This design was run with a modified .lib file in place of the original IHP SG13G2 PDK's. Gate delays, capacitances and power were changed (see the excerpt below), so these are not the results of the original IHP SG13G2. The PDK's .lef, .gds and wire RC files are unchanged.

## config.mk

```make
export PLATFORM = ihp-sg13g2
export DESIGN_NAME = sd_three_phase_decoder
export DESIGN_NICKNAME = d
export VERILOG_FILES = /design/src/rtl/sd_three_phase_decoder.sv
export SDC_FILE = /design/constraint.sdc
export NUM_CORES = 1
export LEC_CHECK = 0
export BUFFER_PORTS_ARGS = -buffer_cell sg13g2_buf_2
export CORE_UTILIZATION = 35
export CTS_CLUSTER_DIAMETER = 200
export DETAILED_ROUTE_END_ITERATION = 10
export LIB_FILES = /design/modified/sg13g2_stdcell_typ_1p20V_25C.lib
export PLACE_DENSITY = 0.56
export SLEW_MARGIN = 25
export SYNTH_ARGS = -nofsm -noshare
export SYNTH_HDL_FRONTEND = slang
export SYNTH_SLANG_ARGS = --single-unit
```

## constraint.sdc

```tcl
create_clock -name clk -period 12.26 [get_ports clk]
set_input_delay 0.613 -clock clk [delete_from_list [all_inputs] [get_ports clk]]
set_output_delay 0.613 -clock clk [all_outputs]
set_load 0.005 [all_outputs]
```

## src/rtl/sd_three_phase_decoder.sv

```systemverilog
// Three-phase sigma-delta decoder.
// Each phase bitstream (1 = +1, 0 = -1) goes through a 2nd-order CIC
// decimator. All three phases share one decimation counter, so their
// samples stay time-aligned. The phase-A samples also feed a rising
// zero-crossing detector, which measures the phase-A period in output
// samples and reports the rotation direction.
module sd_three_phase_decoder #(
    parameter int SD_OUT_BW = 16,
    parameter int DEC_LOG2  = 6,
    parameter int PER_BW    = 16
) (
    input  logic                        clk,
    input  logic                        rst,
    input  logic                        bsA,
    input  logic                        bsB,
    input  logic                        bsC,
    output logic signed [SD_OUT_BW-1:0] outA,
    output logic signed [SD_OUT_BW-1:0] outB,
    output logic signed [SD_OUT_BW-1:0] outC,
    output logic                        out_valid,
    output logic [PER_BW-1:0]           period_a,
    output logic                        period_valid,
    output logic                        dir_fwd
);
    // The CIC gain is R**2 = 2**(2*DEC_LOG2), so W bits hold +/-R**2 with
    // room to spare. Modular wrap inside the integrators is harmless
    // because the combs take differences.
    localparam int W      = 2*DEC_LOG2 + 2;
    localparam int SHIFT  = SD_OUT_BW - 1 - 2*DEC_LOG2;
    localparam int EXT_BW = SD_OUT_BW + W;

    localparam logic signed [EXT_BW-1:0] OUT_MAX =
        {{(W+1){1'b0}}, {(SD_OUT_BW-1){1'b1}}};
    localparam logic signed [EXT_BW-1:0] OUT_MIN =
        {{(W+1){1'b1}}, {(SD_OUT_BW-1){1'b0}}};

    // ------------------------------------------------------------------
    // Shared decimation timing
    // ------------------------------------------------------------------
    logic [DEC_LOG2-1:0] dec_cnt_q;
    logic                dec_tick;
    logic                tick_q;

    // R is a power of two, so the tick is simply "counter is all ones".
    assign dec_tick = &dec_cnt_q;

    // Free-running decimation counter; tick_q marks the clk after a tick.
    always_ff @(posedge clk or posedge rst) begin
        if (rst) begin
            dec_cnt_q <= '0;
            tick_q    <= 1'b0;
        end else begin
            dec_cnt_q <= dec_cnt_q + DEC_LOG2'(1);
            tick_q    <= dec_tick;
        end
    end

    // ------------------------------------------------------------------
    // Per-phase CIC decimators (index 0 = A, 1 = B, 2 = C)
    // ------------------------------------------------------------------
    logic [2:0]             bs_vec;
    logic [3*SD_OUT_BW-1:0] sample_flat;

    assign bs_vec = {bsC, bsB, bsA};

    for (genvar gi = 0; gi < 3; gi++) begin : g_phase
        logic signed [W-1:0]         in_pm1;
        logic signed [W-1:0]         int1_q;
        logic signed [W-1:0]         int2_q;
        logic signed [W-1:0]         dly1_q;
        logic signed [W-1:0]         dly2_q;
        logic signed [W-1:0]         comb_q;
        logic signed [W-1:0]         comb1;
        logic signed [W-1:0]         comb2;
        logic signed [EXT_BW-1:0]    comb_ext;
        logic signed [EXT_BW-1:0]    scaled;
        logic signed [SD_OUT_BW-1:0] sample;

        // Map the bit to +1 / -1 in W-bit two's complement.
        assign in_pm1 = bs_vec[gi] ? W'(1) : {W{1'b1}};

        // Comb stages use differential delay 1 at the decimated rate.
        assign comb1 = int2_q - dly1_q;
        assign comb2 = comb1 - dly2_q;

        // Integrators run every clk; comb delays and the result move only on the tick.
        always_ff @(posedge clk or posedge rst) begin
            if (rst) begin
                int1_q <= '0;
                int2_q <= '0;
                dly1_q <= '0;
                dly2_q <= '0;
                comb_q <= '0;
            end else begin
                int1_q <= int1_q + in_pm1;
                int2_q <= int2_q + int1_q;
                if (dec_tick) begin
                    dly1_q <= int2_q;
                    dly2_q <= comb1;
                    comb_q <= comb2;
                end
            end
        end

        // Sign-extend before shifting, so the full-scale positive result
        // can be seen and clamped instead of wrapping.
        assign comb_ext = {{(EXT_BW-W){comb_q[W-1]}}, comb_q};

        if (SHIFT >= 0) begin : g_shl
            assign scaled = comb_ext <<< SHIFT;
        end else begin : g_shr
            assign scaled = comb_ext >>> (-SHIFT);
        end

        // Saturate into the signed output range; the most negative code passes as-is.
        always_comb begin
            if (scaled > OUT_MAX) begin
                sample = OUT_MAX[SD_OUT_BW-1:0];
            end else if (scaled < OUT_MIN) begin
                sample = OUT_MIN[SD_OUT_BW-1:0];
            end else begin
                sample = scaled[SD_OUT_BW-1:0];
            end
        end

        assign sample_flat[gi*SD_OUT_BW +: SD_OUT_BW] = sample;
    end

    // ------------------------------------------------------------------
    // Output registers, zero-crossing detection and period measurement
    // ------------------------------------------------------------------
    logic signed [SD_OUT_BW-1:0] sample_a;
    logic signed [SD_OUT_BW-1:0] sample_b;
    logic signed [SD_OUT_BW-1:0] sample_c;

    logic signed [SD_OUT_BW-1:0] out_a_q;
    logic signed [SD_OUT_BW-1:0] out_b_q;
    logic signed [SD_OUT_BW-1:0] out_c_q;
    logic                        out_valid_q;
    logic                        period_valid_q;
    logic                        dir_fwd_q;
    logic                        prev_neg_q;
    logic                        armed_q;
    logic [PER_BW-1:0]           per_cnt_q;
    logic [PER_BW-1:0]           per_cnt_d;
    logic [PER_BW-1:0]           period_a_q;
    logic                        crossing;

    assign sample_a = sample_flat[0*SD_OUT_BW +: SD_OUT_BW];
    assign sample_b = sample_flat[1*SD_OUT_BW +: SD_OUT_BW];
    assign sample_c = sample_flat[2*SD_OUT_BW +: SD_OUT_BW];

    // The saturating increment also serves as the period value loaded at a
    // crossing, so a crossing sample is counted as part of its period.
    assign per_cnt_d = (&per_cnt_q) ? per_cnt_q : per_cnt_q + PER_BW'(1);

    // Rising crossing: the previous A sample was negative, the new one is not.
    assign crossing = prev_neg_q & ~sample_a[SD_OUT_BW-1];

    // Publish samples on the clk after a tick; the crossing logic works on the same sample.
    always_ff @(posedge clk or posedge rst) begin
        if (rst) begin
            out_a_q        <= '0;
            out_b_q        <= '0;
            out_c_q        <= '0;
            out_valid_q    <= 1'b0;
            period_valid_q <= 1'b0;
            dir_fwd_q      <= 1'b0;
            prev_neg_q     <= 1'b0;
            armed_q        <= 1'b0;
            per_cnt_q      <= '0;
            period_a_q     <= '0;
        end else begin
            out_valid_q    <= tick_q;
            period_valid_q <= 1'b0;
            if (tick_q) begin
                out_a_q    <= sample_a;
                out_b_q    <= sample_b;
                out_c_q    <= sample_c;
                prev_neg_q <= sample_a[SD_OUT_BW-1];
                if (crossing) begin
                    // The first crossing after reset only arms the measurement.
                    per_cnt_q <= '0;
                    armed_q   <= 1'b1;
                    dir_fwd_q <= sample_b[SD_OUT_BW-1];
                    if (armed_q) begin
                        period_a_q     <= per_cnt_d;
                        period_valid_q <= 1'b1;
                    end
                end else begin
                    per_cnt_q <= per_cnt_d;
                end
            end
        end
    end

    assign outA         = out_a_q;
    assign outB         = out_b_q;
    assign outC         = out_c_q;
    assign out_valid    = out_valid_q;
    assign period_a     = period_a_q;
    assign period_valid = period_valid_q;
    assign dir_fwd      = dir_fwd_q;

endmodule

```

## ihp-sg13g2_excerpts/config.mk

```make
# From ihp-sg13g2/config.mk (excerpt)
# The design's config.mk overrides what is set with ?=.
export DONT_USE_CELLS += \
sg13g2_lgcp_1 \
sg13g2_sighold \
sg13g2_slgcp_1 \
sg13g2_dfrbp_2
export IO_PLACER_V ?= Metal2
export IO_PLACER_H ?= Metal3
export CORE_MARGIN ?= 17.5
export PLACE_DENSITY ?= 0.65
export MIN_ROUTING_LAYER    ?= Metal2
export MAX_ROUTING_LAYER    ?= Metal5
```

## ihp-sg13g2_excerpts/tech.lef

```lef
# From ihp-sg13g2/lef/sg13g2_tech.lef (excerpt)
LAYER Metal1
  TYPE ROUTING ;
  DIRECTION HORIZONTAL ;
  PITCH 0.42 ;
  WIDTH 0.16 ;
END Metal1
LAYER Metal2
  TYPE ROUTING ;
  DIRECTION VERTICAL ;
  PITCH 0.48 ;
  WIDTH 0.20 ;
END Metal2
LAYER Metal3
  TYPE ROUTING ;
  DIRECTION HORIZONTAL ;
  PITCH 0.42 ;
  WIDTH 0.20 ;
END Metal3
LAYER Metal4
  TYPE ROUTING ;
  DIRECTION VERTICAL ;
  PITCH 0.48 ;
  WIDTH 0.20 ;
END Metal4
LAYER Metal5
  TYPE ROUTING ;
  DIRECTION HORIZONTAL ;
  PITCH 0.42 ;
  WIDTH 0.20 ;
END Metal5
# From ihp-sg13g2/lef/sg13g2_stdcell.lef (excerpt)
SITE CoreSite
  CLASS CORE ;
  SIZE 0.48 BY 3.78 ;
END CoreSite
```

## ihp-sg13g2_excerpts/setRC.tcl

```tcl
# From ihp-sg13g2/setRC.tcl (excerpt)
# Resistance in kohm and capacitance in pF, per um of wire. Final timing uses extracted values instead.
set_layer_rc -layer Metal2 -resistance 2.53519E-03 -capacitance 1.69121E-04
set_layer_rc -layer Metal3 -resistance 1.54329E-03 -capacitance 1.82832E-04
set_layer_rc -layer Metal4 -resistance 6.31424E-04 -capacitance 1.66454E-04
set_layer_rc -layer Metal5 -resistance 6.84051E-04 -capacitance 8.57431E-05
set_wire_rc -signal -resistance 2.07259E-03 -capacitance 1.73072E-04
set_wire_rc -clock -resistance 2.48603E-03 -capacitance 1.44812E-04
```

## ihp-sg13g2_excerpts/modified/cells.lib

```liberty
/* modified .lib (not the original values) */
/* Excerpt of the modified library that the flow read. Cells: for some kinds of gate, the type with
   the most instances after synthesis of run 1. It also covers part of the worst setup path after
   synthesis of run 1. Delay tables are given for some arcs of that path, cut to the rows and
   columns near its slews and loads. Where several tables fit an arc's edges, the slowest sets its
   delay; tables that set no delay on this path are left out. Further tables are examples, with
   their first few index points only. Everything else is left out. */
/* /design/modified/sg13g2_stdcell_typ_1p20V_25C.lib (modified) */
library (sg13g2_stdcell_typ_1p20V_25C) {
  delay_model : table_lookup;
  capacitive_load_unit (1,pf);
  leakage_power_unit : "1pW";
  time_unit : "1ns";
  voltage_unit : "1V";
  nom_voltage : 1.2;
  power_lut_template (POWER_7x7ds1) {
    variable_1 : input_transition_time;
    variable_2 : total_output_net_capacitance;
  }
  lu_table_template (TIMING_DELAY_7x7ds1) {
    variable_1 : input_net_transition;
    variable_2 : total_output_net_capacitance;
  }
  power_lut_template (passive_POWER_7x1ds1) {
    variable_1 : input_transition_time;
  }
  cell (sg13g2_a21oi_1) {
    area : 9.072;
    cell_leakage_power : 176.295;
    pin (Y) {
      direction : "output";
      function : "!((A1*A2)+B1)";
      max_capacitance : 0.3;
      timing () {
        related_pin : "B1";
        timing_sense : negative_unate;
        timing_type : combinational;
        when : "(A1 * !A2)";
        cell_fall (TIMING_DELAY_7x7ds1) {
          index_1 ("0.0186, 0.0966");
          index_2 ("0.001, 0.0234");
          values ( \
            "0.0369534, 0.123426", \
            "0.0731205, 0.200068" \
          );
        }
      }
    }
    pin (A1) {
      direction : "input";
      capacitance : 0.00244128;
      rise_capacitance : 0.0024186;
      fall_capacitance : 0.00246396;
    }
    pin (A2) {
      direction : "input";
      capacitance : 0.00247009;
      rise_capacitance : 0.00250761;
      fall_capacitance : 0.00243256;
    }
    pin (B1) {
      direction : "input";
      capacitance : 0.00233141;
      rise_capacitance : 0.00238853;
      fall_capacitance : 0.00227431;
    }
  }
  cell (sg13g2_and2_1) {
    area : 9.072;
    cell_leakage_power : 158.251;
    pin (X) {
      direction : "output";
      function : "(A*B)";
      max_capacitance : 0.3;
      timing () {
        related_pin : "B";
        timing_sense : positive_unate;
        timing_type : combinational;
        cell_rise (TIMING_DELAY_7x7ds1) {
          index_1 ("0.0186, 0.0966, 0.174, 0.3294");
          index_2 ("0.001, 0.0234");
          values ( \
            "0.107005, 0.210958", \
            "0.153691, 0.258835", \
            "0.185519, 0.292472", \
            "0.231429, 0.342193" \
          );
        }
      }
    }
    pin (A) {
      direction : "input";
      capacitance : 0.00190692;
      rise_capacitance : 0.00190828;
      fall_capacitance : 0.00190556;
    }
    pin (B) {
      direction : "input";
      capacitance : 0.00190209;
      rise_capacitance : 0.00194212;
      fall_capacitance : 0.00186206;
    }
  }
  cell (sg13g2_buf_1) {
    area : 7.2576;
    cell_leakage_power : 142.309;
    pin (X) {
      direction : "output";
      function : "A";
      max_capacitance : 0.3;
    }
    pin (A) {
      direction : "input";
      capacitance : 0.00185598;
      rise_capacitance : 0.00188004;
      fall_capacitance : 0.00183192;
    }
  }
  cell (sg13g2_buf_4) {
    area : 14.5152;
    pin (X) {
      direction : "output";
      function : "A";
      max_capacitance : 1.2;
      timing () {
        related_pin : "A";
        timing_sense : positive_unate;
        timing_type : combinational;
        cell_fall (TIMING_DELAY_7x7ds1) {
          index_1 ("0.0186, 0.0966, 0.174");
          index_2 ("0.001, 0.0936");
          values ( \
            "0.0905447, 0.183637", \
            "0.144775, 0.23933", \
            "0.180561, 0.27814" \
          );
        }
      }
    }
    pin (A) {
      direction : "input";
      capacitance : 0.00303576;
      rise_capacitance : 0.00316454;
      fall_capacitance : 0.00290699;
    }
  }
  cell (sg13g2_dfrbpq_1) {
    area : 48.9888;
    cell_leakage_power : 592.199;
    pin (Q) {
      direction : "output";
      function : "IQ";
      max_capacitance : 0.3;
      timing () {
        related_pin : "CLK";
        timing_sense : non_unate;
        timing_type : rising_edge;
        cell_rise (TIMING_DELAY_7x7ds1) {
          index_1 ("0.0186, 0.0966");
          index_2 ("0.001, 0.0234");
          values ( \
            "0.259478, 0.367783", \
            "0.321846, 0.431105" \
          );
        }
      }
    }
    pin (CLK) {
      direction : "input";
      capacitance : 0.00276968;
      rise_capacitance : 0.00296935;
      fall_capacitance : 0.00253673;
      internal_power () {
        rise_power (passive_POWER_7x1ds1) {
          index_1 ("0.0186, 0.0966");
          values ( \
            "0.0124829, 0.0120464" \
          );
        }
      }
    }
    pin (D) {
      direction : "input";
      capacitance : 0.00141962;
      rise_capacitance : 0.00140953;
      fall_capacitance : 0.00142972;
    }
    pin (RESET_B) {
      direction : "input";
      capacitance : 0.00508666;
      rise_capacitance : 0.00509659;
      fall_capacitance : 0.00507838;
    }
    ff (IQ,IQN) {
      clear : "RESET_B'";
      clocked_on : "CLK";
      next_state : "D";
    }
  }
  cell (sg13g2_inv_1) {
    area : 5.4432;
    cell_leakage_power : 85.6844;
    pin (Y) {
      direction : "output";
      function : "!(A)";
      max_capacitance : 0.3;
      timing () {
        related_pin : "A";
        timing_sense : negative_unate;
        timing_type : combinational;
        cell_rise (TIMING_DELAY_7x7ds1) {
          index_1 ("0.0186, 0.0966");
          index_2 ("0.001, 0.0234");
          values ( \
            "0.0318753, 0.13159", \
            "0.0617418, 0.197437" \
          );
        }
      }
    }
    pin (A) {
      direction : "input";
      capacitance : 0.00252336;
      rise_capacitance : 0.0025689;
      fall_capacitance : 0.00247782;
    }
  }
  cell (sg13g2_mux2_1) {
    area : 18.144;
    cell_leakage_power : 243.876;
    pin (X) {
      direction : "output";
      function : "(!S*A0)+(S*A1)";
      max_capacitance : 0.3;
      timing () {
        related_pin : "A0";
        timing_sense : positive_unate;
        timing_type : combinational;
        cell_rise (TIMING_DELAY_7x7ds1) {
          index_1 ("0.0186, 0.0966");
          index_2 ("0.001, 0.0234, 0.039");
          values ( \
            "0.0894269, 0.169364, 0.21961", \
            "0.129626, 0.209939, 0.260294" \
          );
        }
      }
    }
    pin (A0) {
      direction : "input";
      capacitance : 0.00205761;
      rise_capacitance : 0.00208903;
      fall_capacitance : 0.00202618;
    }
    pin (A1) {
      direction : "input";
      capacitance : 0.00213461;
      rise_capacitance : 0.00216591;
      fall_capacitance : 0.00210332;
    }
    pin (S) {
      direction : "input";
      capacitance : 0.00373723;
      rise_capacitance : 0.00377148;
      fall_capacitance : 0.00370298;
    }
  }
  cell (sg13g2_nand2_1) {
    area : 7.2576;
    cell_leakage_power : 65.8089;
    pin (Y) {
      direction : "output";
      function : "!(A*B)";
      max_capacitance : 0.3;
    }
    pin (A) {
      direction : "input";
      capacitance : 0.00259734;
      rise_capacitance : 0.00263488;
      fall_capacitance : 0.0025598;
    }
    pin (B) {
      direction : "input";
      capacitance : 0.00268031;
      rise_capacitance : 0.00278643;
      fall_capacitance : 0.00257418;
    }
  }
  cell (sg13g2_nand3_1) {
    area : 9.072;
    pin (Y) {
      direction : "output";
      function : "!(A*B*C)";
      max_capacitance : 0.3;
      timing () {
        related_pin : "C";
        timing_sense : negative_unate;
        timing_type : combinational;
        cell_fall (TIMING_DELAY_7x7ds1) {
          index_1 ("0.0186, 0.0966");
          index_2 ("0.001, 0.0234");
          values ( \
            "0.0685813, 0.231016", \
            "0.0994715, 0.268516" \
          );
        }
      }
    }
    pin (A) {
      direction : "input";
      capacitance : 0.00259179;
      rise_capacitance : 0.00262417;
      fall_capacitance : 0.00255942;
    }
    pin (B) {
      direction : "input";
      capacitance : 0.00270854;
      rise_capacitance : 0.00280342;
      fall_capacitance : 0.00261366;
    }
    pin (C) {
      direction : "input";
      capacitance : 0.00268125;
      rise_capacitance : 0.00279023;
      fall_capacitance : 0.00257228;
    }
  }
  cell (sg13g2_nor2_1) {
    area : 7.2576;
    cell_leakage_power : 105.313;
    pin (Y) {
      direction : "output";
      function : "!(A+B)";
      max_capacitance : 0.3;
      timing () {
        related_pin : "B";
        timing_sense : negative_unate;
        timing_type : combinational;
        cell_rise (TIMING_DELAY_7x7ds1) {
          index_1 ("0.0186, 0.0966");
          index_2 ("0.001, 0.0234, 0.039");
          values ( \
            "0.0528111, 0.250147, 0.384386", \
            "0.0868943, 0.30275, 0.437138" \
          );
        }
      }
    }
    pin (A) {
      direction : "input";
      capacitance : 0.00337515;
      rise_capacitance : 0.00334352;
      fall_capacitance : 0.00340679;
    }
    pin (B) {
      direction : "input";
      capacitance : 0.00324016;
      rise_capacitance : 0.00332197;
      fall_capacitance : 0.00315833;
    }
  }
  cell (sg13g2_o21ai_1) {
    area : 9.072;
    cell_leakage_power : 116.509;
    pin (Y) {
      direction : "output";
      function : "!((A1+A2)*B1)";
      max_capacitance : 0.3;
      timing () {
        related_pin : "A2";
        timing_sense : negative_unate;
        timing_type : combinational;
        cell_rise (TIMING_DELAY_7x7ds1) {
          index_1 ("0.0186, 0.0966");
          index_2 ("0.001, 0.0234");
          values ( \
            "0.0771986, 0.2856", \
            "0.116025, 0.332629" \
          );
        }
      }
      internal_power () {
        related_pin : "B1";
        rise_power (POWER_7x7ds1) {
          index_1 ("0.0186, 0.0966");
          index_2 ("0.001, 0.0234, 0.039");
          values ( \
            "0.00177792, 0.00231708, 0.00230907", \
            "0.00161691, 0.00206929, 0.0021102" \
          );
        }
      }
    }
    pin (A1) {
      direction : "input";
      capacitance : 0.00300068;
      rise_capacitance : 0.00308312;
      fall_capacitance : 0.00291824;
    }
    pin (A2) {
      direction : "input";
      capacitance : 0.00297313;
      rise_capacitance : 0.00313951;
      fall_capacitance : 0.00280676;
    }
    pin (B1) {
      direction : "input";
      capacitance : 0.00285657;
      rise_capacitance : 0.00293666;
      fall_capacitance : 0.00277648;
    }
  }
  cell (sg13g2_or2_1) {
    area : 9.072;
    cell_leakage_power : 184.981;
    pin (X) {
      direction : "output";
      function : "(A+B)";
      max_capacitance : 0.3;
      timing () {
        related_pin : "A";
        timing_sense : positive_unate;
        timing_type : combinational;
        cell_rise (TIMING_DELAY_7x7ds1) {
          index_1 ("0.0186, 0.0966");
          index_2 ("0.001, 0.0234, 0.039");
          values ( \
            "0.0941324, 0.204309, 0.276843", \
            "0.156196, 0.267247, 0.339868" \
          );
        }
      }
    }
    pin (A) {
      direction : "input";
      capacitance : 0.002765;
      rise_capacitance : 0.00275442;
      fall_capacitance : 0.00277557;
    }
    pin (B) {
      direction : "input";
      capacitance : 0.00257277;
      rise_capacitance : 0.00263084;
      fall_capacitance : 0.0025147;
    }
  }
  cell (sg13g2_xnor2_1) {
    area : 14.5152;
    cell_leakage_power : 259.04;
    pin (Y) {
      direction : "output";
      function : "!(A^B)";
      max_capacitance : 0.3;
      timing () {
        related_pin : "A";
        timing_sense : non_unate;
        timing_type : combinational;
        cell_rise (TIMING_DELAY_7x7ds1) {
          index_1 ("0.0186, 0.0966, 0.174");
          index_2 ("0.001, 0.0234");
          values ( \
            "0.0522203, 0.178958", \
            "0.0786603, 0.20984", \
            "0.0950853, 0.236512" \
          );
        }
      }
      internal_power () {
        related_pin : "B";
        rise_power (POWER_7x7ds1) {
          index_1 ("0.0186, 0.0966");
          index_2 ("0.001, 0.0234");
          values ( \
            "0.00890922, 0.00887219", \
            "0.00853157, 0.00870813" \
          );
        }
      }
    }
    pin (A) {
      direction : "input";
      capacitance : 0.00449743;
      rise_capacitance : 0.00452398;
      fall_capacitance : 0.00447088;
    }
    pin (B) {
      direction : "input";
      capacitance : 0.00407065;
      rise_capacitance : 0.00408769;
      fall_capacitance : 0.00405361;
    }
  }
}
```

The following results are with the modified .lib, not the original.
# The excerpt's cells in the synthesized netlist of run 1
# synth_cells_by_type
cell,n,total_area_um2
dfrbpq_1,295,14451.7
buf_1,238,1727.3
nand2_1,213,1545.9
o21ai_1,202,1832.5
xnor2_1,198,2874.0
a21oi_1,140,1270.1
nor2_1,128,929.0
inv_1,106,577.0
mux2_1,85,1542.2
and2_1,57,517.1
nand3_1,50,453.6
buf_4,26,377.4
or2_1,26,235.9
other types (26),433,5186.5
total,2197,33520.2

# Worst setup path after synthesis of run 1, arc by arc
# No wires, ideal clock.
# synth_path_start
kind,register to register
launch_clk_at_ns,0.0000
# synth_path_arcs
cell,arc,edge_in_out,in_slew_ns,load_pF,arc_delay_ns
dfrbpq_1,CLK -> Q,rise -> rise,0.0000,0.0032,0.2550
buf_4,A -> X,rise -> rise,0.0423,0.0154,0.1382
and4_1,C -> X,rise -> rise,0.0489,0.0071,0.2560
buf_8,A -> X,rise -> rise,0.0828,0.0108,0.1318
and2_1,B -> X,rise -> rise,0.0322,0.0032,0.1252
buf_4,A -> X,rise -> rise,0.0437,0.0147,0.1385
and2_1,B -> X,rise -> rise,0.0480,0.0022,0.1302
buf_2,A -> X,rise -> rise,0.0376,0.0112,0.1172
and2_1,B -> X,rise -> rise,0.0514,0.0032,0.1367
buf_4,A -> X,rise -> rise,0.0434,0.0139,0.1374
and2_1,B -> X,rise -> rise,0.0470,0.0032,0.1341
buf_4,A -> X,rise -> rise,0.0437,0.0139,0.1376
[... 4 more ...],--,--,--,--,--
and2_1,B -> X,rise -> rise,0.0470,0.0032,0.1341
buf_4,A -> X,rise -> rise,0.0437,0.0194,0.1441
nand3_1,C -> Y,rise -> fall,0.0544,0.0029,0.0968
buf_4,A -> X,fall -> fall,0.0681,0.0153,0.1395
nor2_1,B -> Y,fall -> rise,0.0412,0.0077,0.1232
and2_1,B -> X,rise -> rise,0.1260,0.0071,0.1948
buf_8,A -> X,rise -> rise,0.0673,0.0129,0.1221
and2_1,B -> X,rise -> rise,0.0325,0.0071,0.1439
buf_8,A -> X,rise -> rise,0.0657,0.0262,0.1286
buf_8,A -> X,rise -> rise,0.0415,0.0297,0.1135
a21oi_1,B1 -> Y,rise -> fall,0.0424,0.0028,0.0559
o21ai_1,A2 -> Y,fall -> rise,0.0686,0.0014,0.1060
# synth_capture
arrival_time_ns,3.8783
t_required_ns,12.0339
setup_slack_ns,8.1556

The following results are with the modified .lib, not the original.
==> impl_metrics.tcl, run 1 <==
set metrics [dict create \
    status "complete, no violations" \
    maxSlewHeadroom_pct 70.5 \
    maxSlewViolCount 0 \
    cp_max_fo 7 \
    hold_violations 0 \
    grt_pass1_wl_um 82600 \
    reg2reg_slack_ns 7.52 \
    dieArea_mm2 0.119 \
    core_area_mm2 0.0946 \
    clockBufferDepth 3 \
    cts_num_sinks 295 \
    hold_class "reg -> reg" \
    required_ns 12.44 \
    gp_congestion 0.437 \
    synthCells 2197 \
    clock_latency_ns 0.40 \
    yosysTopAreaCellShare_pct 43.1 \
    p_leak_nw 5950 \
    io_pins 72 \
    reg2regPathDepth 14 \
    wl_per_cell_um 23.3 \
    synth_ff_type "dfrbpq_1" \
    seqCellArea_mm2 0.0145 \
    worstSetupPathType "reg -> reg" \
    arrival_ns 4.92 \
    fmax_mhz 211 \
    max-cap-violations 0 \
    timing.hold.ws_ns 0.431 \
    grt_pass1_vias 13500 \
    cts_resized 0 \
    grt_max_degree 9 \
    drv_fanout 0 \
    cts_root_buf "buf_16" \
    syn_area_mm2 0.0335 \
    overflow 0 \
    start_util_pct 35.4 \
    fillCellCount 5948 \
    startpoint_type "register" \
    postCtsSetupBuffers 0 \
    ys_seq_elements 295 \
    synth-seq-area-share_pct 43.1 \
    ctsHtreeMaxLevel 3 \
    setup_tns_ns 0 \
    synth_cell_type_count 39 \
    ctsHoldBuffers 0 \
    p_per_area_mw_per_mm2 105 \
    period_share_pct 38.7 \
    drt_first_pass_iters 5 \
    routed_wl_um 50200 \
    worstHoldPathCells 1 \
    io_buffers 71 \
    yosysTopAreaCell "dfrbpq_1" \
    drtIter0Drc 626 \
    nWellTaps 0 \
    routed_via_density 6.23 \
    ys_warn_count 1 \
    die_h_um 344 \
    fp.dieW_um 344 \
    drive_gt1_share_pct 6.54 \
    multi_input_area_mm2 0.0157 \
    antenna_left 0 \
    grtUsageTotal_pct 5.51 \
    avgSynthCellArea_um2 15.3 \
    place_hpwl_um 38100 \
    layout_min_cycle_time_ns 4.74 \
    path_clk_slew_ns 0.04 \
    cts_made_buffers 46 \
    drc 0 \
    layout.nets 2160 \
    vias 13400 \
    post-synth-top-count-cell "dfrbpq_1" \
    finalSetupViolations 0 \
    worst_pin_slew_ns 0.740 \
    synthTopCellsByCount "dfrbpq_1, buf_1, nand2_1, o21ai_1, xnor2_1" \
    n_antenna_cell 0 \
    rows 81 \
    antenna_found_initial 0 \
    cts_tree "done" \
    rsz0062_at_grt "no" \
    endpoint_kind "register" \
    syn_to_final_growth_pct 3.56 \
    skew_ns 0.00983 \
    synth.area.top_cells "dfrbpq_1, xnor2_1, o21ai_1, buf_1, nand2_1" \
    synth_nets 2202 \
    vdd_ir_drop_max_mv 1.75 \
]
[worst max-delay path: stages, from the launching register on]
cell	delay [ns]
dfrbpq_1	0.38
nand2b_2	0.19
a21o_1	0.24
a221oi_1	0.67
nor2_2	0.25
xnor2_1	0.21
a21oi_1	0.23
a221oi_1	0.24
or4_2	0.53
a22oi_1	0.27
a22oi_1	0.24
or3_1	0.33
a221oi_1	0.36
or3_1	0.29
nand3_1	0.09
[through the flow]
| step | area (um^2) | setup WS (ns) | cells | utilization [%] | power [mW] |
|---|---|---|---|---|---|
| 5_1_grt | 34700 | 7.14 | 2157 | 36.7 | 3.83 |
| 3_5_place_dp | 32500 | 7.59 | 2107 | 34.3 | 2.68 |
| 3_3_place_gp | 32500 | 7.68 | 2107 | 34.3 | 2.65 |
| 4_1_cts | 34700 | 7.54 | 2157 | 36.7 | 3.68 |
| 2_1_floorplan | 33500 | 2.80 | 2197 | - | 2.65 |
| 6_report | 34700 | 7.52 | 2157 | 36.7 | 3.66 |
[per-layer routing]
metal	share of wire, %	vias up	wire [um]	global-route usage (%)
Metal5	0	-	0	0
Metal3	42	164	21200	8.54
Metal2	56	5983	28300	14.0
Metal1	-	7281	-	-
Metal4	1.5	0	730	0.0284
[where the power goes]
group / total [mW] / internal [mW] / switching [mW]
registers: 1.82 / 1.71 / 0.110
logic: 0.840 / 0.430 / 0.410
clock network: 0.994 / 0.716 / 0.273
[flip-flops by register name, indices dropped and copies added, names as in the netlist]
name and flops:
g_phase.comb_q 42, g_phase.dly1_q 42, g_phase.dly2_q 42, g_phase.int1_q 42, g_phase.int2_q 42, per_cnt_q 16
period_a 16, outB 14, outC 14, outA 13, dec_cnt_q 6, armed_q 1
dir_fwd 1, out_valid 1, period_valid 1, prev_neg_q 1, tick_q 1
[path summary, 6_finish.rpt]
check,startpoint,end
max in group asynchronous,rst,g_phase[2].int1_q[13]
worst min-delay path,dec_cnt_q[3],dec_cnt_q[3]
worst min register to register,dec_cnt_q[3],dec_cnt_q[3]
worst max register to register,g_phase[1].int2_q[1],g_phase[1].comb_q[13]
worst max-delay path,g_phase[1].int2_q[1],g_phase[1].comb_q[13]
min in group asynchronous,rst,dir_fwd
[area by class of cell]
class / instances / share of cell area [%]
multi-input combinational: 1486 / 45.3
sequential: 295 / 41.6
timing repair buffer: 220 / 4.97
clock buffer: 50 / 6.44
inverter: 106 / 1.66
[cells by family after synthesis]
group | share of synthesized area [%]
muxes | 4.60
and+or+nand+nor | 17.9
xor gates and xnor gates | 11.6
AOI/OAI and AO/OA | 12.8
DFF | 43.1
buffers and inverters | 9.98
[cells in the final DEF (no fill, tap or decap), types with 2 or more instances in the layout]
cell type / synthesis / routed
a21o_1: 30 / 30
a21oi_1: 140 / 140
a21oi_2: 5 / 5
a221oi_1: 34 / 34
a22oi_1: 23 / 23
and2_1: 57 / 57
and3_1: 8 / 8
and4_1: 5 / 5
buf_1: 238 / 149
buf_16: 2 / 49
buf_2: 32 / 71
dfrbpq_1: 295 / 295
inv_1: 106 / 106
mux2_1: 85 / 85
nand2_1: 213 / 213
nand2b_1: 63 / 63
nand2b_2: 3 / 3
nand3_1: 50 / 50
nand3b_1: 9 / 9
nand4_1: 18 / 18
nor2_1: 128 / 128
nor2_2: 2 / 2
nor2b_1: 39 / 39
nor2b_2: 3 / 3
nor3_1: 40 / 40
nor4_1: 18 / 18
nor4_2: 2 / 2
o21ai_1: 202 / 202
or2_1: 26 / 26
or2_2: 2 / 2
or3_1: 9 / 9
or4_1: 2 / 2
xnor2_1: 198 / 198
xor2_1: 69 / 69
(Power assumes the default switching activity.)
==> run 2, diff against run 1 <==
==> constraint.sdc (replaced) <==
create_clock -name clk -period 4.6 [get_ports clk]
set_input_delay 0.23 -clock clk [delete_from_list [all_inputs] [get_ports clk]]
set_output_delay 0.23 -clock clk [all_outputs]
set_load 0.005 [all_outputs]
The following results are with the modified .lib, not the original.
==> run 2 against run 1 <==
Effect of this change: via count about the same; sequential power increased to 2.7 times the previous value; combinational power increased to 2.7 times the previous value; critical path depth stayed put; highest routed layer unchanged; maximum frequency rose by 11%; power increased to 2.7 times the previous value; critical path type unchanged; non-clock buffer count increased by 7.
==> impl_metrics.tcl, run 2 (synthesis results as in run 1) <==
set metrics [dict create \
    routed_via_density 6.20 \
    drc 0 \
    fp.dieW_um 344 \
    worstHoldStart "bsA" \
    hold_class "in -> reg" \
    whs_endpoint "g_phase[0].int1_q[5]" \
    finalSetupViolations 0 \
    status "complete, no violations" \
    final_cell_area_mm2 0.0348 \
    setup_tns_ns 0 \
    crit_top_cell "a221oi_1" \
    syn_to_final_growth_pct 3.78 \
    antenna_left 0 \
    core_area_mm2 0.0946 \
    die_h_um 344 \
    reg2regPathDepth 14 \
    reg2reg_slack_ns 0.34 \
    postPlaceCellArea_mm2 0.0325 \
    maxSlewViolCount 0 \
    cp_top_family "compound AO/OA/AOI/OAI gates" \
    vdd_ir_drop_max_mv 6.42 \
    p_total_mw 9.74 \
    ctsHoldBuffers 0 \
    gp_congestion 0.439 \
    grt_pass1_vias 13700 \
    startpoint_type "register" \
    n_antenna_cell 0 \
    mostFrequentLayoutCells "dfrbpq_1, nand2_1, o21ai_1, xnor2_1, buf_1" \
    fmax_mhz 235 \
    timing.rr.end "g_phase[1].comb_q[13]" \
    critical-path-slowest-cell "or4_2" \
    place_hpwl_um 38200 \
    skew_ns 0.0130 \
    dieArea_mm2 0.119 \
    r2r-start "g_phase[1].int2_q[1]" \
    worstHoldPathCells 3 \
    drive_gt1_share_pct 6.75 \
    io_buffers 71 \
    max-cap-violations 0 \
    cts_num_sinks 295 \
    routed_wl_um 50100 \
    p_leak_nw 5940 \
    cp_cell_sequence "nand2b_2 -> a221oi_1 -> a21oi_2 -> xor2_1 -> a221oi_1 -> or2_1 -> a221oi_1 -> or4_2 -> a22oi_1 -> a22oi_1 -> or3_1 -> a221oi_1 -> or3_1 -> nand3_1" \
    start_util_pct 35.4 \
    period_share_pct 92.7 \
    worstSetupPathType "reg -> reg" \
    slowest_delay_ns 0.51 \
    drv_fanout 0 \
    grt_max_degree 9 \
    cp_max_fo 7 \
    clock_latency_ns 0.40 \
    path_clk_slew_ns 0.04 \
    clockBufferDepth 3 \
    layout_min_cycle_time_ns 4.26 \
    rows 81 \
    cts_root_buf "buf_16" \
    wl_per_cell_um 23.1 \
    fillCellCount 5941 \
    drtIter0Drc 591 \
    layout.nets 2167 \
    vias 13400 \
    grtUsageTotal_pct 5.49 \
    io_pins 72 \
    cts_made_buffers 46 \
    antenna_found_initial 0 \
    timing.hold.ws_ns 0.137 \
    drt_first_pass_iters 4 \
    critPathBufInv 0 \
    final_util_pct 36.8 \
    layout_commonest_cell "dfrbpq_1" \
    grt_pass1_wl_um 82400 \
    overflow 0 \
    p_per_area_mw_per_mm2 280 \
    required_ns 4.80 \
    arrival_ns 4.46 \
    cts_tree "done" \
    maxSlewHeadroom_pct 82.5 \
    rsz0062_at_grt "no" \
    endpoint_kind "register" \
    hold_violations 0 \
    ctsHtreeMaxLevel 3 \
    nWellTaps 0 \
    worst_pin_slew_ns 0.439 \
]
-- run 2: cell types whose count changed in the layout (fill, tap and decap cells not counted) --
cell,delta
buf_1,+5
buf_2,+2
and2_1,-1
and2_2,+1
inv_1,-1
inv_4,+1
nor4_1,-1
nor4_2,+1
-- run 2: cell type report --
class,count,area [um^2],area share [%]
timing repair buffer,227,1780,5.12
clock buffer,50,2240,6.43
sequential,295,14500,41.5
multi-input combinational,1486,15700,45.2
inverter,106,582,1.67
-- run 2: power breakdown --
group	total (mW)	internal [mW]	switching (mW)
Clock	2.64	1.91	0.732
Combinational	2.24	1.15	1.09
Sequential	4.86	4.57	0.288
Total	9.74	7.62	2.11
-- run 2: per-stage QoR --
stage	std cells	setup WS, ns
3_5_place_dp	2107	0.303
3_3_place_gp	2107	0.376
2_1_floorplan	2197	0.496
5_1_grt	2164	0.00429
4_1_cts	2157	0.252
6_report	2164	0.336
-- run 2: tightest hold or removal path, stage by stage --
cell	delay, ns
buf_2	0.12
xor2_1	0.07
xnor2_1	0.05
-- run 2: worst max-delay path by stage --
| stage | startpoint | to | slack [ns] | cells after the start |
|---|---|---|---|---|
| after floorplan | per_cnt_q[2] | per_cnt_q[4] | 0.50 | 27 |
| after global placement | g_phase[1].int2_q[1] | g_phase[1].comb_q[13] | 0.38 | 14 |
| after detailed placement | per_cnt_q[0] | per_cnt_q[4] | 0.30 | 15 |
| after CTS | per_cnt_q[0] | per_cnt_q[9] | 0.25 | 15 |
| after global routing | g_phase[1].int2_q[0] | g_phase[1].comb_q[13] | 0.004 | 15 |
| final | g_phase[1].int2_q[1] | g_phase[1].comb_q[13] | 0.34 | 14 |
-- run 2: timing repair --
action,CTS,global route
gates resized for setup,0,3
setup buffers,0,7
setup endpoints to repair,0,20
-- run 2: routing by layer --
metal / routed length (um) / up-vias / track usage, %
Metal5: 0 / - / 0
Metal4: 661 / 0 / 0.0142
Metal3: 21700 / 134 / 8.83
Metal2: 27700 / 5990 / 13.5
Metal1: - / 7292 / -
==> run 3, diff against run 2 <==
--- a/config.mk
+++ b/config.mk
@@ -6,11 +6,13 @@
 export NUM_CORES = 1
 export LEC_CHECK = 0
 export BUFFER_PORTS_ARGS = -buffer_cell sg13g2_buf_2
-export CORE_UTILIZATION = 35
+export CORE_UTILIZATION = 45
+export CTS_BUF_LIST = sg13g2_buf_16
 export CTS_CLUSTER_DIAMETER = 200
 export DETAILED_ROUTE_END_ITERATION = 10
+export GPL_ROUTABILITY_DRIVEN = 0
 export LIB_FILES = /design/modified/sg13g2_stdcell_typ_1p20V_25C.lib
-export PLACE_DENSITY = 0.56
+export PLACE_DENSITY = 0.67
 export SLEW_MARGIN = 25
 export SYNTH_ARGS = -nofsm -noshare
 export SYNTH_HDL_FRONTEND = slang
The following results are with the modified .lib, not the original.
==> run 3 against run 2 <==
Effect of this change: critical path depth stayed put; flip-flop and latch count stayed put; worst setup slack better by 0.059 ns; sequential share of layout area hardly changed; power hardly changed; maximum frequency is 1.4% higher; via count is 1.3% higher; hold slack better by 0.029 ns; combinational power hardly changed; first-iteration DRC count is 17% higher; count of clock-buffer cells in the layout is 1 lower; largest cell class unchanged.
==> impl_metrics.tcl, run 3 (synthesis results as in run 1) <==
set metrics [dict create \
    timing.hold.ws_ns 0.166 \
    power_frac_seq_pct 50.0 \
    max-cap-violations 0 \
    p_leak_nw 3880 \
    cp_top_family "compound AO/OA/AOI/OAI gates" \
    metal4_length_um 880 \
    io_pins 72 \
    critical-path-slowest-cell "or4_2" \
    place_hpwl_um 36700 \
    setup_tns_ns 0 \
    final_cell_area_mm2 0.0348 \
    antenna_left 0 \
    startpoint_type "register" \
    overflow 0 \
    grt_pass1_vias 13600 \
    pwr-share-clk_pct 26.9 \
    slowest_delay_ns 0.51 \
    endpoint_kind "register" \
    drtIter0Drc 693 \
    antenna_found_initial 0 \
    finalSetupViolations 0 \
    drt_first_pass_iters 4 \
    status "complete, no violations" \
    fillCellCount 4212 \
    ctsHtreeMaxLevel 3 \
    final_util_pct 47.5 \
    ctsHoldBuffers 0 \
    io_buffers 71 \
    timing.rr.end "g_phase[1].comb_q[13]" \
    place_inst 2106 \
    switching_share_pct 21.8 \
    arrival_ns 4.38 \
    startpoint "g_phase[1].int2_q[1]" \
    p_per_area_mw_per_mm2 280 \
    layout_commonest_cell "dfrbpq_1" \
    fmax_mhz 238 \
    critPathBufInv 0 \
    grt_pass1_wl_um 80200 \
    cts_root_buf "buf_16" \
    core_area_mm2 0.0732 \
    worstSetupPathType "reg -> reg" \
    seqCellArea_mm2 0.0145 \
    worst_pin_slew_ns 0.454 \
    drv_fanout 0 \
    rows 71 \
    cts_num_sinks 295 \
    multi_input_area_mm2 0.0157 \
    start_util_pct 45.8 \
    layout.nets 2165 \
    grt_max_degree 9 \
    fin_cells 2162 \
    crit_top_cell "a221oi_1" \
    n_antenna_cell 0 \
    p_total_mw 9.74 \
    drc 0 \
    clockBufferDepth 3 \
    cp_cell_sequence "nand2b_2 -> a221oi_1 -> a21oi_2 -> xor2_1 -> a221oi_1 -> or2_1 -> a221oi_1 -> or4_2 -> a22oi_1 -> a22oi_1 -> or3_1 -> a221oi_1 -> or3_1 -> nand3_1" \
    hold_violations 0 \
    reg2regPathDepth 14 \
    routed_wl_um 48000 \
    top_layer_used "Metal4" \
    cts_made_buffers 46 \
    maxSlewViolCount 0 \
    path_clk_slew_ns 0.04 \
    maxSlewHeadroom_pct 81.9 \
    clock_latency_ns 0.39 \
    r2r-start "g_phase[1].int2_q[1]" \
    nWellTaps 0 \
    hold_class "in -> async" \
    drive_gt1_share_pct 6.85 \
    syn_to_final_growth_pct 3.75 \
    grtUsageTotal_pct 6.60 \
    wl_per_cell_um 22.2 \
    fp.dieW_um 308 \
    metal2_length_um 26800 \
    finalWorstSetupSlack_ns 0.395 \
    dieArea_mm2 0.0948 \
    vias 13600 \
    place_ws_ns 0.326 \
    wl_metal3_um 20300 \
    die_h_um 308 \
    cp_max_fo 7 \
    p_sw_mw 2.12 \
    routed_via_density 6.29 \
    internal_power_mw 7.61 \
    layout_min_cycle_time_ns 4.21 \
    reg2reg_slack_ns 0.39 \
    period_share_pct 91.4 \
    vdd_ir_drop_max_mv 4.10 \
    cts_tree "done" \
    skew_ns 0.0103 \
    required_ns 4.78 \
    postPlaceCellArea_mm2 0.0325 \
    mostFrequentLayoutCells "dfrbpq_1, nand2_1, o21ai_1, xnor2_1, buf_1" \
    pwr-share-comb_pct 23.0 \
]
## run 3: cell types whose count changed in the layout (fill, tap and decap cells not counted)
cell / change
buf_1: -4
buf_2: +2
buf_4: -1
inv_1: +1
nor4_1: -1
nor4_2: +1
## run 3: worst max-delay path by stage
stage / depth (start not counted) / slack [ns] / to
floorplan: 27 / 0.50 / per_cnt_q[4]
global placement: 14 / 0.38 / g_phase[1].comb_q[13]
detailed placement: 14 / 0.33 / g_phase[1].comb_q[13]
CTS: 14 / 0.31 / g_phase[1].comb_q[13]
global route: 15 / -0.03 / per_cnt_q[1]
finish: 14 / 0.39 / g_phase[1].comb_q[13]
## run 3: what timing repair did
action / 4_1_cts / 5_1_grt
setup buffers: 0 / 6
endpoints found under the hold margin: 0 / 0
gates resized for setup: 0 / 5
endpoints found under the setup margin: 0 / 25
## run 3: layer usage
layer,vias to the layer above,track usage (%)
Metal4,0,0.0671
Metal1,7292,-
Metal2,6076,16.6
Metal3,222,10.3
Metal5,-,0
## run 3: power by group through the flow
| stage | Combinational, mW | Sequential (mW) | Clock (mW) |
|---|---|---|---|
| after detailed placement | 2.23 | 4.92 | 0 |
| final | 2.24 | 4.87 | 2.62 |
| after global placement | 2.14 | 4.90 | 0 |
| after floorplan | 2.32 | 4.67 | 0 |
| after global routing | 2.50 | 4.92 | 2.75 |
| after CTS | 2.24 | 4.87 | 2.65 |
## run 3: cell type report
type,count,area share (%)
Clock buffer,49,6.39
Clock inverter,1,0.0157
Inverter,106,1.67
Multi-Input combinational cell,1486,45.3
Sequential cell,295,41.6
Timing Repair Buffer,225,5.09
